===== src/rtl/uart_cmd_parser.sv =====
// uart_cmd_parser: assembles 5-byte command frames {SYNC, CMD, DATA_HI, DATA_LO, CHK}
// from the UART RX byte stream. It presents a frame only when CHK == CMD ^ DATA_HI ^ DATA_LO.
//
// Ports:
//   i_CLK        system clock (same domain as UART RX)
//   i_RESET_n    asynchronous active-low reset
//   i_RX_DV      one-cycle strobe, i_RX_BYTE valid
//   i_RX_BYTE    received byte
//   o_CMD        command byte of last good frame
//   o_DATA       {DATA_HI, DATA_LO} of last good frame
//   o_CMD_VALID  one-cycle pulse, new good frame
//   o_FRAME_ERR  one-cycle pulse, checksum mismatch
//   o_TIMEOUT    one-cycle pulse, frame abandoned due to inter-byte gap
//   o_ERR_COUNT  saturating count of frame errors plus timeouts
//   o_BUSY       high while a frame is in progress
module uart_cmd_parser #(
    parameter logic [7:0]  c_SYNC_BYTE      = 8'hAA,
    parameter int unsigned c_TIMEOUT_CYCLES = 21700
) (
    input  logic        i_CLK,
    input  logic        i_RESET_n,
    input  logic        i_RX_DV,
    input  logic [7:0]  i_RX_BYTE,
    output logic [7:0]  o_CMD,
    output logic [15:0] o_DATA,
    output logic        o_CMD_VALID,
    output logic        o_FRAME_ERR,
    output logic        o_TIMEOUT,
    output logic [7:0]  o_ERR_COUNT,
    output logic        o_BUSY
);

    localparam int unsigned CNT_W = (c_TIMEOUT_CYCLES > 2) ? $clog2(c_TIMEOUT_CYCLES) : 1;
    localparam logic [CNT_W-1:0] CNT_LAST = CNT_W'(c_TIMEOUT_CYCLES - 1);

    typedef enum logic [2:0] {
        S_IDLE,
        S_CMD,
        S_DHI,
        S_DLO,
        S_CHK
    } state_t;

    state_t           state;
    logic [CNT_W-1:0] gap_cnt;
    logic [7:0]       cmd_q;
    logic [7:0]       dhi_q;
    logic [7:0]       dlo_q;

    logic chk_ok_c;
    logic timeout_hit_c;
    logic err_event_c;

    // Checksum, gap-limit and error-event decode for the current cycle
    always_comb begin
        chk_ok_c      = (i_RX_BYTE == (cmd_q ^ dhi_q ^ dlo_q));
        timeout_hit_c = (state != S_IDLE) && !i_RX_DV && (gap_cnt == CNT_LAST);
        err_event_c   = timeout_hit_c || ((state == S_CHK) && i_RX_DV && !chk_ok_c);
    end

    // Frame state machine, gap timer, shadow registers and registered outputs
    always_ff @(posedge i_CLK or negedge i_RESET_n) begin
        if (!i_RESET_n) begin
            state       <= S_IDLE;
            gap_cnt     <= '0;
            cmd_q       <= '0;
            dhi_q       <= '0;
            dlo_q       <= '0;
            o_CMD       <= '0;
            o_DATA      <= '0;
            o_CMD_VALID <= 1'b0;
            o_FRAME_ERR <= 1'b0;
            o_TIMEOUT   <= 1'b0;
            o_ERR_COUNT <= '0;
            o_BUSY      <= 1'b0;
        end else begin
            o_CMD_VALID <= 1'b0;
            o_FRAME_ERR <= 1'b0;
            o_TIMEOUT   <= 1'b0;

            // Gap timer runs only inside a frame; any byte restarts it
            if (state == S_IDLE || i_RX_DV) begin
                gap_cnt <= '0;
            end else if (!timeout_hit_c) begin
                gap_cnt <= gap_cnt + CNT_W'(1);
            end else begin
                gap_cnt   <= '0;
                state     <= S_IDLE;
                o_BUSY    <= 1'b0;
                o_TIMEOUT <= 1'b1;
                cmd_q     <= '0;
                dhi_q     <= '0;
                dlo_q     <= '0;
            end

            if (err_event_c && (o_ERR_COUNT != 8'hFF)) begin
                o_ERR_COUNT <= o_ERR_COUNT + 8'd1;
            end

            // Byte handling; SYNC is only recognised in IDLE, elsewhere it is data
            if (i_RX_DV) begin
                case (state)
                    S_IDLE: begin
                        if (i_RX_BYTE == c_SYNC_BYTE) begin
                            state  <= S_CMD;
                            o_BUSY <= 1'b1;
                        end
                    end
                    S_CMD: begin
                        cmd_q <= i_RX_BYTE;
                        state <= S_DHI;
                    end
                    S_DHI: begin
                        dhi_q <= i_RX_BYTE;
                        state <= S_DLO;
                    end
                    S_DLO: begin
                        dlo_q <= i_RX_BYTE;
                        state <= S_CHK;
                    end
                    S_CHK: begin
                        if (chk_ok_c) begin
                            o_CMD       <= cmd_q;
                            o_DATA      <= {dhi_q, dlo_q};
                            o_CMD_VALID <= 1'b1;
                        end else begin
                            o_FRAME_ERR <= 1'b1;
                        end
                        state  <= S_IDLE;
                        o_BUSY <= 1'b0;
                    end
                    default: begin
                        state  <= S_IDLE;
                        o_BUSY <= 1'b0;
                    end
                endcase
            end
        end
    end

endmodule


===== config.mk =====
export PLATFORM = ihp-sg13g2
export DESIGN_NAME = uart_cmd_parser
export DESIGN_NICKNAME = d
export VERILOG_FILES = /design/src/rtl/uart_cmd_parser.sv
export SDC_FILE = /design/constraint.sdc
export NUM_CORES = 1
export LEC_CHECK = 0
export ABC_AREA = 1
export CAP_MARGIN = 25
export CORE_MARGIN = 20
export CORE_UTILIZATION = 45
export CTS_CLUSTER_DIAMETER = 120
export CTS_CLUSTER_SIZE = 6
export DETAILED_ROUTE_END_ITERATION = 6
export DONT_BUFFER_PORTS = 1
export GPL_ROUTABILITY_DRIVEN = 0
export MAX_ROUTING_LAYER = Metal4
export SLEW_MARGIN = 30
export SYNTH_ARGS = -nofsm -noshare
export SYNTH_HDL_FRONTEND = slang
export SYNTH_SLANG_ARGS = --single-unit

===== constraint.sdc =====
create_clock -name i_CLK -period 2.4 [get_ports i_CLK]
set_input_delay 0.36 -clock i_CLK [delete_from_list [all_inputs] [get_ports i_CLK]]
set_output_delay 0.36 -clock i_CLK [all_outputs]
set_load 0.02 [all_outputs]

After elaboration in Yosys (flattened, before gate mapping)
Index checks and enable logic that the tools add are counted.
{"block": "word_totals", "regBits": 78, "output_inout_bits": 36, "word_cells": 69}
{"block": "op_classes", "addsub": 2, "n_eq_ne": 8, "muxes": 32, "n_bitwise": 2, "n_reduce_logical": 13}
{"cell": "$mux W8", "n": 12}
{"cell": "$mux W15", "n": 2}
{"cell": "$xor A8 B8 Y8", "n": 2}
{"cell": "$add A15 B1 Y15 const B", "n": 1}
{"cell": "$eq A15 B15 Y1 const B", "n": 1}
{"cell": "$mux W1", "n": 12}
{"cell": "$mux W3", "n": 4}
{"cell": "$pmux W3 S4", "n": 1}
{"cell": "$add A8 B1 Y8 const B", "n": 1}
{"cell": "$eq A8 B8 Y1", "n": 1}
{"cell": "$eq A8 B8 Y1 const B", "n": 1}
{"cell": "$ne A8 B8 Y1 const B", "n": 1}
{"cell": "$eq A3 B2 Y1 const B", "n": 2}
{"cell": "$logic_and A1 B1 Y1", "n": 5}
{"cell": "$eq A3 B1 Y1 const B", "n": 1}
{"cell": "$eq A3 B3 Y1 const B", "n": 1}
{"cell": "$logic_not A3 Y1", "n": 1}
{"cell": "$reduce_and A3 Y1", "n": 1}
{"cell": "$reduce_bool A3 Y1", "n": 1}
{"cell": "$reduce_or A3 Y1", "n": 1}
{"cell": "$logic_not A1 Y1", "n": 2}
{"cell": "$logic_or A1 B1 Y1", "n": 2}
{"cell": "$pmux W1 S2", "n": 1}

Longest topological paths before layout
Gate-level depths: netlist (run 1).
{"block": "logic_depth", "ltp_word": 8, "depth_mapped": 12, "mapped_depth_nobuf": 10}

Least setup slack after synthesis (run 1)
No wires, ideal clock.
{"block": "synth_timing", "kind": "input to register", "startpoint": "input i_RX_BYTE[3]", "endpoint": "register o_CMD[0]", "setup_ps": 119, "arrival_ps": 1293, "setup_slack_ps": 988, "path_stages": 8, "n_path_buf": 1, "path_cell_list": "xor2_1 -> xnor2_1 -> nor4_1 -> nand2_1 -> inv_1 -> nand2_2 -> buf_1 -> mux2_1"}
{"block": "synth_via", "elab_chain_cells": 2}
{"item": "from (decl)", "line": "23", "rtl": "input logic [7:0] i_RX_BYTE,"}
{"item": "$eq A8 B8 Y1", "line": "56", "rtl": "chk_ok_c = (i_RX_BYTE == (cmd_q ^ dhi_q ^ dlo_q));"}
{"item": "$reduce_and A3 Y1 (no line)"}
{"item": "to (signal assigned)", "line": "123", "rtl": "o_CMD <= cmd_q;"}
{"item": "to (decl)", "line": "24", "rtl": "output logic [7:0] o_CMD,"}
No other way between the ends.
A chain may end at the register's enable or synchronous reset.

Worst setup path in the final report (run 1)
{"block": "layout_timing", "startpoint": "register gap_cnt[0]", "endpoint": "register o_ERR_COUNT[4]"}
{"block": "layout_via", "elab_chain_cells": 4}
{"item": "from (decl)", "line": "45", "rtl": "logic [CNT_W-1:0] gap_cnt;"}
{"item": "from (signal assigned)", "line": "85", "rtl": "gap_cnt <= gap_cnt + CNT_W'(1);"}
{"item": "$eq A15 B15 Y1", "line": "57", "rtl": "timeout_hit_c = (state != S_IDLE) && !i_RX_DV && (gap_cnt == CNT_LAST);"}
{"item": "$logic_and A1 B1 Y1", "line": "57"}
{"item": "$logic_or A1 B1 Y1", "line": "58", "rtl": "err_event_c = timeout_hit_c || ((state == S_CHK) && i_RX_DV && !chk_ok_c);"}
{"item": "$logic_and A1 B1 Y1", "line": "96", "rtl": "if (err_event_c && (o_ERR_COUNT != 8'hFF)) begin"}
{"item": "to (signal assigned)", "line": "97", "rtl": "o_ERR_COUNT <= o_ERR_COUNT + 8'd1;"}
{"item": "to (decl)", "line": "29", "rtl": "output logic [7:0] o_ERR_COUNT,"}
No other way between the ends.

==> flow_summary_export.csv, run 1 <==
group,metric,value,unit
setup_path,crit_cells,10,
clocking,cts_setup_buffers,0,
floorplanning,rows,30,
route,drc_errors,0,
power_and_ir_drop,power_density,396,nW/um^2
setup_path,crit_end,"o_ERR_COUNT[4]",
setup_path,cp_top_family,"simple AND/OR/NAND/NOR gates",
floorplanning,die_area,25100,sq um
floorplanning,design.core.area,13400,sq um
synth,synth_xor_area_share,7.14,%
setup_path,cp.arrival,1.90,ns
synth,ys.flop_type,"dfrbpq_1",
clocking,ctsHtreeMaxLevel,4,
floorplanning,initial_core_util,47.1,%
global_route,grt_max_degree,79,
timing,skew,0.00470,ns
setup_path,startpoint_type,"flop",
synth,ys_ff_latch,78,
synth,yosysTopAreaCell,"dfrbpq_1",
synth,synth_commonest_cells,"dfrbpq_1 (78), o21ai_1 (33), inv_1 (30)",
worst_hold_path,hold_path.class,"primary input to async pin",
power_and_ir_drop,p_total,2.66,mW
status,status,"finished, violations left",
synth,synth_simple_gate_area_share,15.8,%
global_route,gr-total-overflow,0,
timing,period_minus_slack,1.69,ns
setup_path,required,2.61,ns
clocking,cts_tree,"built",
timing,drv_fanout,1,
timing,setup_tns,0,ns
finish,layout-drive-gt1-share,7.80,%
clocking,cts_resized,0,
clocking,cts_hold_buf,0,
floorplanning,ios,47,
power_and_ir_drop,leakagePower,449,nW
clocking,root_buffer,"buf_4",
route,viasPerCell,6.46,
setup_path,r2r_cells,10,
setup_path,worst-path-buf-inv,2,
setup_path,regToRegSetupSlack,0.71,ns
setup_path,crit_chain,"nand2_2 -> nor3_1 -> inv_1 -> nor4_1 -> nand3b_1 -> nand2b_1 -> nand2_1 -> nand2_2 -> buf_1 -> o21ai_1",
route,wire_per_inst,28.7,um
power_and_ir_drop,peakVddDrop,3.83,mV
route,num_vias,2234,
timing,hold_viol_final,0,
setup_path,reg2reg_to,"o_ERR_COUNT[4]",
placed_design,dpl.hpwl,7.23,mm
timing,rsz0062_at_grt,"false",
setup_path,slowest_delay,0.27,ns
synth,ys_seq_area_share,60.6,%
setup_path,rr_startpoint,"gap_cnt[0]",
global_route,antenna_found_initial,0,
flow_run,max-cap-violations,0,
timing,fmax,0.591,GHz
synth,yosysUniqueCellTypes,25,
timing,finalSetupViolations,0,
route,drt_iter0_drc,103,
timing,slew_violations,0,
finish,areaGrowthSynthToFinish,6.76,%
synth,yosysMostFrequentCell,"dfrbpq_1",
clocking,clock_path_buffers,2,
global_route,grt_usage,7.86,%
setup_path,worstSetupPathType,"flop to flop",
clocking,clkTransAtPathRegs,0.03,ns
setup_path,end_kind,"flop",
finish,antenna_cells,0,
placed_design,portBuffers,0,
synth,muxShareOfSynthArea,6.91,%
timing,maxSlewHeadroom,87.9,%
floorplanning,die_h,158,um
clocking,insertion_delay,0.33,ns
finish,num-nets-final,357,
floorplanning,dieWidth,158,um
setup_path,worst-path-max-fanout,8,
synth,synth_fp_nets,334,
synth,syn_avg_cell_area,19.5,sq um
clocking,cts_inserted_buffers,17,
synth,syn_inst,323,
floorplanning,tap-cell-count,0,
setup_path,critPathLaunch,"gap_cnt[0]",
synth,ys_warn_count,1,
synth,synth_compound_area_share,5.47,%
synth,synth_comb_area_leader,"simple AND/OR/NAND/NOR gates",
clocking,numClockSinks,78,
setup_path,path_common_cell,"nand2_2",
route,drtPass1Iterations,4,
route,ant_nets,0,
synth,synth_area,6300,sq um
route,finalWirelength,9.91,mm
synth,synth.top_cell.area_share,60.6,%
synth,synthTopCellsByArea,"dfrbpq_1 (61%), mux2_1 (6.9%), xnor2_1 (4.8%)",
setup_path,worst_path_max_delay_cell,"nand2b_1",
timing,tightest_slew,0.305,ns
timing,period_share,70.5,%
status,failed_checks,"fanout limit",
global_route,grt_pass1_wl,15.6,mm
global_route,grt_pass1_vias,2361,
[power by group]
| part | switching (mW) | total, mW | internal (mW) |
|---|---|---|---|
| Combinational | 0.0212 | 0.0422 | 0.0210 |
| Sequential | 0.0111 | 1.79 | 1.78 |
| Clock | 0.325 | 0.830 | 0.504 |
[state kept, by name, summed over array words and instances (netlist names)]
name,count
dlo_q,8
o_CMD_VALID,1
o_CMD,8
o_TIMEOUT,1
cmd_q,8
o_DATA,16
o_ERR_COUNT,8
o_BUSY,1
o_FRAME_ERR,1
state,3
gap_cnt,15
dhi_q,8
[logic make-up (layout without fill, tap and decap cells)]
kind of cell | Yosys count | after routing
xor gates and xnor gates | 31 | 31
muxes | 24 | 24
buffers and inverters | 42 | 65
AOI/OAI and AO/OA | 37 | 37
DFF | 78 | 78
and+or+nand+nor | 111 | 111
[metrics by stage]
| stage | hold slack (ns) | instances | util, % | setup slack, ns | instance area (sq um) |
|---|---|---|---|---|---|
| floorplan | 0.259 | 323 | - | 0.988 | 6300 |
| global placement | 0.271 | 327 | 47.2 | 0.774 | 6330 |
| detailed placement | 0.278 | 327 | 47.2 | 0.737 | 6330 |
| CTS | 0.121 | 346 | 50.3 | 0.728 | 6730 |
| global route | 0.112 | 346 | 50.3 | 0.489 | 6730 |
| finish | 0.127 | 346 | 50.3 | 0.709 | 6730 |
[worst reg2reg max path: cells and delay by family (launching register included)]
family	cells	stage delay (ns)
AND/OR/NAND/NOR	7	1.02
buffers and inverters	2	0.24
flip-flops	1	0.20
AO/OA/AOI/OAI	1	0.11
[layout by cell type (no fill, tap or decap), types with 2 or more instances in the layout]
master / instances
mux2_1: 24
a21o_1: 2
nand2_1: 21
nor2_1: 20
xnor2_1: 21
nor4_1: 8
nor3_1: 15
buf_1: 15
nor3_2: 3
xor2_1: 10
nand3_1: 28
nand2_2: 5
nand4_1: 4
inv_1: 32
nor2b_1: 3
dfrbpq_1: 78
buf_8: 16
o21ai_1: 33
[routing by layer]
layer	vias up	wire (um)	part of all wire (%)	global-route usage [%]
Metal4	0	102	1.0	0
Metal5	-	0	0	-
Metal3	19	4590	46	9.42
Metal1	1202	-	-	-
Metal2	1013	5230	53	13.7
[final cells by class]
type	instances	area, sq um
Clock buffer	17	392
Clock inverter	2	10.9
Fill cell	744	6660
Inverter	31	171
Multi-Input combinational cell	203	2230
Sequential cell	78	3820
Timing Repair Buffer	15	109
[worst min path at each step]
stage | end | slack (ns) | cells after the start
final | o_DATA[10] | 0.13 | 0
after global routing | o_BUSY | 0.11 | 1
after CTS | o_BUSY | 0.12 | 1
after detailed placement | gap_cnt[0] | 0.28 | 1
after global placement | gap_cnt[0] | 0.27 | 1
after floorplan | gap_cnt[0] | 0.26 | 1
Note: power is estimated with default switching activity, not from simulation.
==> run 2: changes to the inputs <==
Settings changed: ABC_AREA 1 to 0.
Clock period 2.4 ns to 1.5 ns, I/O delays scaled along.
==> run 2 against run 1 <==
  * Critical path depth shrank 3
  * Die area grew 1.5%
  * The run still ends with fanout limit unresolved
  * Core utilization grew 1.7 points
  * Clock skew shrank 0.0021 ns
  * Global-route usage is essentially flat
  * Critical path type unchanged
  * Sequential cell count is the same
  * Sequential share of layout area shrank 2.2 points
  * Cell count grew 1.7%
==> flow_summary_export.csv, run 2 <==
group,metric,value,unit
timing,period_share,93.2,%
synth,ys.flop_type,"dfrbpq_1",
flow_run,max-cap-violations,0,
floorplanning,initial_core_util,47.6,%
synth,synth_xor_area_share,9.26,%
setup_path,slowest_delay,0.21,ns
synth,ys_ff_latch,78,
global_route,grt_pass1_wl,16.1,mm
synth,synth_commonest_cells,"dfrbpq_1 (78), nand2_1 (28), o21ai_1 (28), xnor2_1 (28), mux2_1 (23)",
setup_path,rr_startpoint,"dhi_q[0]",
finish,num-nets-final,363,
finish,final_cell_mix,"dfrbpq_1 (78), nand2_1 (28), xnor2_1 (28), o21ai_1 (28), mux2_1 (23)",
timing,worst_slack,0.102,ns
timing,maxSlewHeadroom,89.6,%
route,drc_errors,0,
synth,ys_seq_area_share,59.5,%
global_route,grt_pass1_vias,2420,
setup_path,startpoint_type,"flop",
setup_path,critPathLaunch,"dhi_q[0]",
clocking,cts_tree,"built",
route,viasPerCell,6.36,
timing,rsz0062_at_grt,"false",
setup_path,worst_path_max_delay_cell,"dfrbpq_1",
synth,synth_simple_gate_area_share,13.1,%
placed_design,dpl.hpwl,7.28,mm
timing,slew_violations,0,
clocking,clkTransAtPathRegs,0.03,ns
global_route,use_metal4,0,%
setup_path,worstSetupPathType,"flop to flop",
setup_path,reg2reg_to,"o_CMD[3]",
synth,syn_avg_cell_area,20.3,sq um
floorplanning,dieWidth,160,um
finish,reg_top3,"o_DATA (16), gap_cnt (15)",
route,wire_per_inst,29.1,um
synth,synth_fp_nets,328,
setup_path,crit_end,"o_CMD[3]",
clocking,root_buffer,"buf_4",
floorplanning,ios,47,
setup_path,worst-path-max-fanout,7,
floorplanning,rows,30,
timing,skew,0.00261,ns
setup_path,cp.arrival,1.61,ns
floorplanning,tap-cell-count,0,
power_and_ir_drop,power_density,610,nW/um^2
placed_design,place_ws,0.0695,ns
power_and_ir_drop,peakVddDrop,25.8,mV
finish,top_register,"o_DATA",
synth,yosysTopAreaCell,"dfrbpq_1",
timing,period_minus_slack,1.40,ns
synth,muxShareOfSynthArea,8.05,%
status,status,"finished, violations left",
route,num_vias,2240,
synth,synthTopCellsByArea,"dfrbpq_1 (59%), mux2_1 (6.5%), xnor2_1 (6.3%)",
synth,syn_inst,317,
clocking,insertion_delay,0.33,ns
setup_path,r2r_cells,7,
route,drt_iter0_drc,97,
timing,hold_viol_final,0,
synth,yosysMostFrequentCell,"dfrbpq_1",
finish,areaGrowthSynthToFinish,9.03,%
timing,fmax,0.715,GHz
status,failed_checks,"fanout limit",
timing,tightest_slew,0.261,ns
power_and_ir_drop,leakagePower,443,nW
synth,synth_compound_area_share,6.13,%
setup_path,regToRegSetupSlack,0.10,ns
placed_design,portBuffers,0,
finish,largest_reg_flops,16,
synth,yosysUniqueCellTypes,30,
synth,ys_warn_count,1,
floorplanning,die_h,160,um
clocking,numClockSinks,78,
worst_hold_path,hold_path.class,"primary input to async pin",
route,drtPass1Iterations,4,
synth,synth_comb_area_leader,"simple AND/OR/NAND/NOR gates",
timing,finalSetupViolations,0,
global_route,grt_max_degree,79,
finish,antenna_cells,0,
setup_path,required,1.71,ns
global_route,metal2_usage,13.8,%
global_route,gr-total-overflow,0,
clocking,ctsHtreeMaxLevel,4,
route,ant_nets,0,
timing,drv_fanout,1,
global_route,grt-busiest-layer,"Metal2",
finish,final_common_cell,"dfrbpq_1",
clocking,cts_inserted_buffers,17,
setup_path,end_kind,"flop",
floorplanning,die_area,25400,sq um
setup_path,crit_chain,"xor2_1 -> xnor2_1 -> nand4_1 -> nor2_2 -> nand2_2 -> buf_2 -> mux2_1",
finish,layout-drive-gt1-share,9.66,%
floorplanning,design.core.area,13500,sq um
synth,synth.top_cell.area_share,59.5,%
timing,setup_tns,0,ns
route,finalWirelength,10.3,mm
global_route,grt_usage,7.82,%
synth,synth_area,6430,sq um
clocking,clock_path_buffers,2,
global_route,antenna_found_initial,0,
global_route,grtUsagemetal3,9.22,%
## run 2: stage by stage
stage | cells | util (%) | cell area [sq um] | power (mW) | hold slack (ns)
after floorplan | 317 | - | 6430 | 2.96 | 0.265
after detailed placement | 319 | 47.4 | 6400 | 2.97 | 0.293
after CTS | 347 | 51.5 | 6950 | 4.31 | 0.00595
after global placement | 319 | 47.4 | 6400 | 2.97 | 0.289
after global routing | 352 | 51.9 | 7010 | 4.40 | 0.00682
final | 352 | 51.9 | 7010 | 4.28 | 0.00302
## run 2: where the power goes
group          switching (mW)  internal [mW]  total, mW
combinational          0.0396         0.0504     0.0900
sequential             0.0240           2.85       2.88
clock                   0.505          0.806       1.31
## run 2: worst min path at each step
stage / from / slack (ns) / end
floorplan: gap_cnt[0] / 0.26 / gap_cnt[0]
global placement: gap_cnt[0] / 0.29 / gap_cnt[0]
detailed placement: gap_cnt[0] / 0.29 / gap_cnt[0]
CTS: i_RX_BYTE[5] / 0.006 / cmd_q[5]
global route: i_RX_BYTE[3] / 0.007 / dlo_q[3]
finish: i_RESET_n / 0.003 / o_DATA[1]
## run 2: logic make-up (layout without fill, tap and decap cells)
group | Yosys count | count (layout)
multiplexers | 28 | 28
XOR/XNOR | 41 | 41
AND/OR/NAND/NOR | 97 | 97
AO/OA/AOI/OAI | 40 | 40
flip-flops | 78 | 78
buffers and inverters | 33 | 68
## run 2: timing repair
item	CTS	global route
endpoints found under the hold margin	9	1
resized for setup	0	2
setup buffers	0	4
setup endpoints to repair	0	25
hold buffers	9	1
## run 2: worst max-delay path: cells and delay by family (launching register included)
family / cells / cell delay, ns
XOR/XNOR: 2 / 0.28
multiplexers: 1 / 0.15
AND/OR/NAND/NOR: 3 / 0.45
buffers and inverters: 1 / 0.18
flip-flops: 1 / 0.21
## run 2: metal layers
metal / vias up / part of all wire (%) / routed length, um
Metal1: 1208 / - / -
Metal2: 1002 / 53 / 5430
Metal3: 30 / 45 / 4650
Metal4: 0 / 1.7 / 179
Metal5: - / 0 / 0
## run 2: area by class of cell
cell class	instances	area [sq um]
clock buffer	17	392
clock inverter	2	10.9
fill	734	6490
inverter	18	98.0
multi-input combinational	206	2350
sequential	78	3820
timing repair buffer	31	334
==> run 3: changes to the inputs <==
Settings changed: REMOVE_ABC_BUFFERS set to 1.
==> run 3 against run 2 <==
  * The flow still finishes with violations (fanout limit)
  * Wire length fell by 4.5%
  * Cell count fell by 0.57%
  * Sequential power barely moved
  * Count of clock-buffer cells in the layout did not move
  * Critical path depth did not move
  * Global-route usage fell by 0.26 points
  * First-iteration DRC count fell by 11%
  * Worst hold slack got worse by 0.0022 ns
  * Non-clock buffer count fell by 2
  * Critical path type unchanged
  * Highest routed layer unchanged
==> flow_summary_export.csv, run 3 (synthesized netlist as in run 2, its figures left out) <==
group,metric,value,unit
status,status,"finished, violations left",
status,failed_checks,"fanout limit",
global_route,antenna_found_initial,0,
setup_path,required,1.71,ns
floorplanning,rows,30,
finish,n_fill_cell,722,
placed_design,dp.cells,320,
timing,maxSlewHeadroom,88.2,%
finish,areaGrowthSynthToFinish,8.84,%
global_route,metal2_usage,14.3,%
global_route,gr-total-overflow,0,
finish,final_cells,350,
route,drc_errors,0,
timing,finalSetupViolations,0,
global_route,grt-busiest-layer,"Metal2",
clocking,numClockSinks,78,
placed_design,placed_area,6420,sq um
placed_design,dpl.hpwl,6.80,mm
worst_hold_path,hold_path.class,"primary input to async pin",
global_route,grt_max_degree,79,
clocking,clkTransAtPathRegs,0.03,ns
clocking,insertion_delay,0.33,ns
finish,final_common_cell,"dfrbpq_1",
timing,hold_ws,0.000786,ns
timing,skew,0.00553,ns
finish,final_cell_mix,"dfrbpq_1 (78), nand2_1 (28), xnor2_1 (28), o21ai_1 (28), mux2_1 (23)",
power_and_ir_drop,peakVddDrop,6.12,mV
route,finalWirelength,9.80,mm
clocking,clock_path_buffers,2,
power_and_ir_drop,power_density,612,nW/um^2
timing,slew_violations,0,
floorplanning,initial_core_util,47.6,%
power_and_ir_drop,leakagePower,447,nW
finish,num-nets-final,361,
route,drt_iter0_drc,86,
setup_path,worst-path-max-fanout,7,
timing,hold_viol_final,0,
floorplanning,dieWidth,160,um
route,num_vias,2230,
finish,layout-drive-gt1-share,9.14,%
floorplanning,tap-cell-count,0,
global_route,use_metal4,0,%
timing,tightest_slew,0.296,ns
flow_run,max-cap-violations,0,
finish,largest_reg_flops,16,
floorplanning,die_area,25400,sq um
timing,rsz0062_at_grt,"false",
timing,fmax,0.731,GHz
global_route,grtUsagemetal3,8.18,%
setup_path,cp.arrival,1.57,ns
floorplanning,die_h,160,um
timing,period_share,91.2,%
route,viasPerCell,6.37,
setup_path,startpoint_type,"flop",
clocking,root_buffer,"buf_4",
placed_design,portBuffers,0,
finish,top_register,"o_DATA",
finish,reg_top3,"o_DATA (16), gap_cnt (15)",
global_route,grt_pass1_wl,15.6,mm
global_route,grt_pass1_vias,2317,
route,ant_nets,0,
floorplanning,design.core.area,13500,sq um
setup_path,worstSetupPathType,"flop to flop",
clocking,cts_tree,"built",
setup_path,end_kind,"flop",
route,drtPass1Iterations,5,
clocking,ctsHtreeMaxLevel,4,
finish,antenna_cells,0,
timing,period_minus_slack,1.37,ns
timing,setup_tns,0,ns
finish,fin_area,6990,sq um
clocking,cts_inserted_buffers,17,
route,wire_per_inst,28.0,um
global_route,grt_usage,7.56,%
timing,drv_fanout,1,
floorplanning,ios,47,
-- run 3: cell count changes in the layout (fill, tap and decap cells not counted) --
cell	change
buf_2	-3
buf_4	+1
-- run 3: final timing paths --
kind	endpoint	cells after the start	from	slack, ns
hold reg to reg	gap_cnt[0]	1	gap_cnt[0]	0.30
setup / recovery	o_ERR_COUNT[1]	7	gap_cnt[2]	0.13
hold / removal	gap_cnt[1]	0	i_RESET_n	0.0008
min in group i_CLK	cmd_q[3]	2	i_RX_BYTE[3]	0.02
max in group asynchronous	o_CMD[5]	0	i_RESET_n	1.44
setup reg to reg	o_ERR_COUNT[1]	7	gap_cnt[2]	0.13
-- run 3: worst max-delay path: stages (launching register included) --
cell and delay (ns):
dfrbpq_1 0.20, nand2b_1 0.10, nor4_1 0.15, nand4_1 0.16, or2_2 0.17, buf_1 0.15
a221oi_1 0.19, xor2_1 0.12
-- run 3: final cells by class --
cell class              count  area (sq um)  share of cell area (%)
clock buffers              17           392                    5.60
clock inverters             2          10.9                   0.156
inverters                  18          98.0                    1.40
multi-input cells         206          2350                    33.6
flip-flops and latches     78          3820                    54.6
repair buffers             29           321                    4.59
-- run 3: power breakdown --
part	internal, mW	switching [mW]	total [mW]
combinational	0.0494	0.0388	0.0883
clock	0.807	0.510	1.32
sequential	2.85	0.0230	2.87
total	3.71	0.571	4.28
-- run 3: stage by stage --
stage / setup slack [ns] / power (mW) / util [%]
after floorplan: 0.130 / 2.96 / -
after global placement: 0.0252 / 2.97 / 47.5
after detailed placement: 0.0199 / 2.97 / 47.5
after CTS: 0.00651 / 4.31 / 51.6
after global routing: 0.0120 / 4.41 / 51.8
final: 0.132 / 4.28 / 51.8
-- run 3: repair_timing --
item | CTS | global route
setup buffers | 0 | 1
endpoints found under the setup margin | 0 | 29
gates resized for setup | 0 | 3
hold endpoints to repair | 9 | 1
hold buffers | 9 | 1
-- run 3: metal layers --
layer	vias to the layer above	part of all wire [%]	wire (um)
Metal1	1202	-	-
Metal2	1006	57	5540
Metal3	22	43	4170
Metal4	0	0.86	84
Metal5	-	0	0
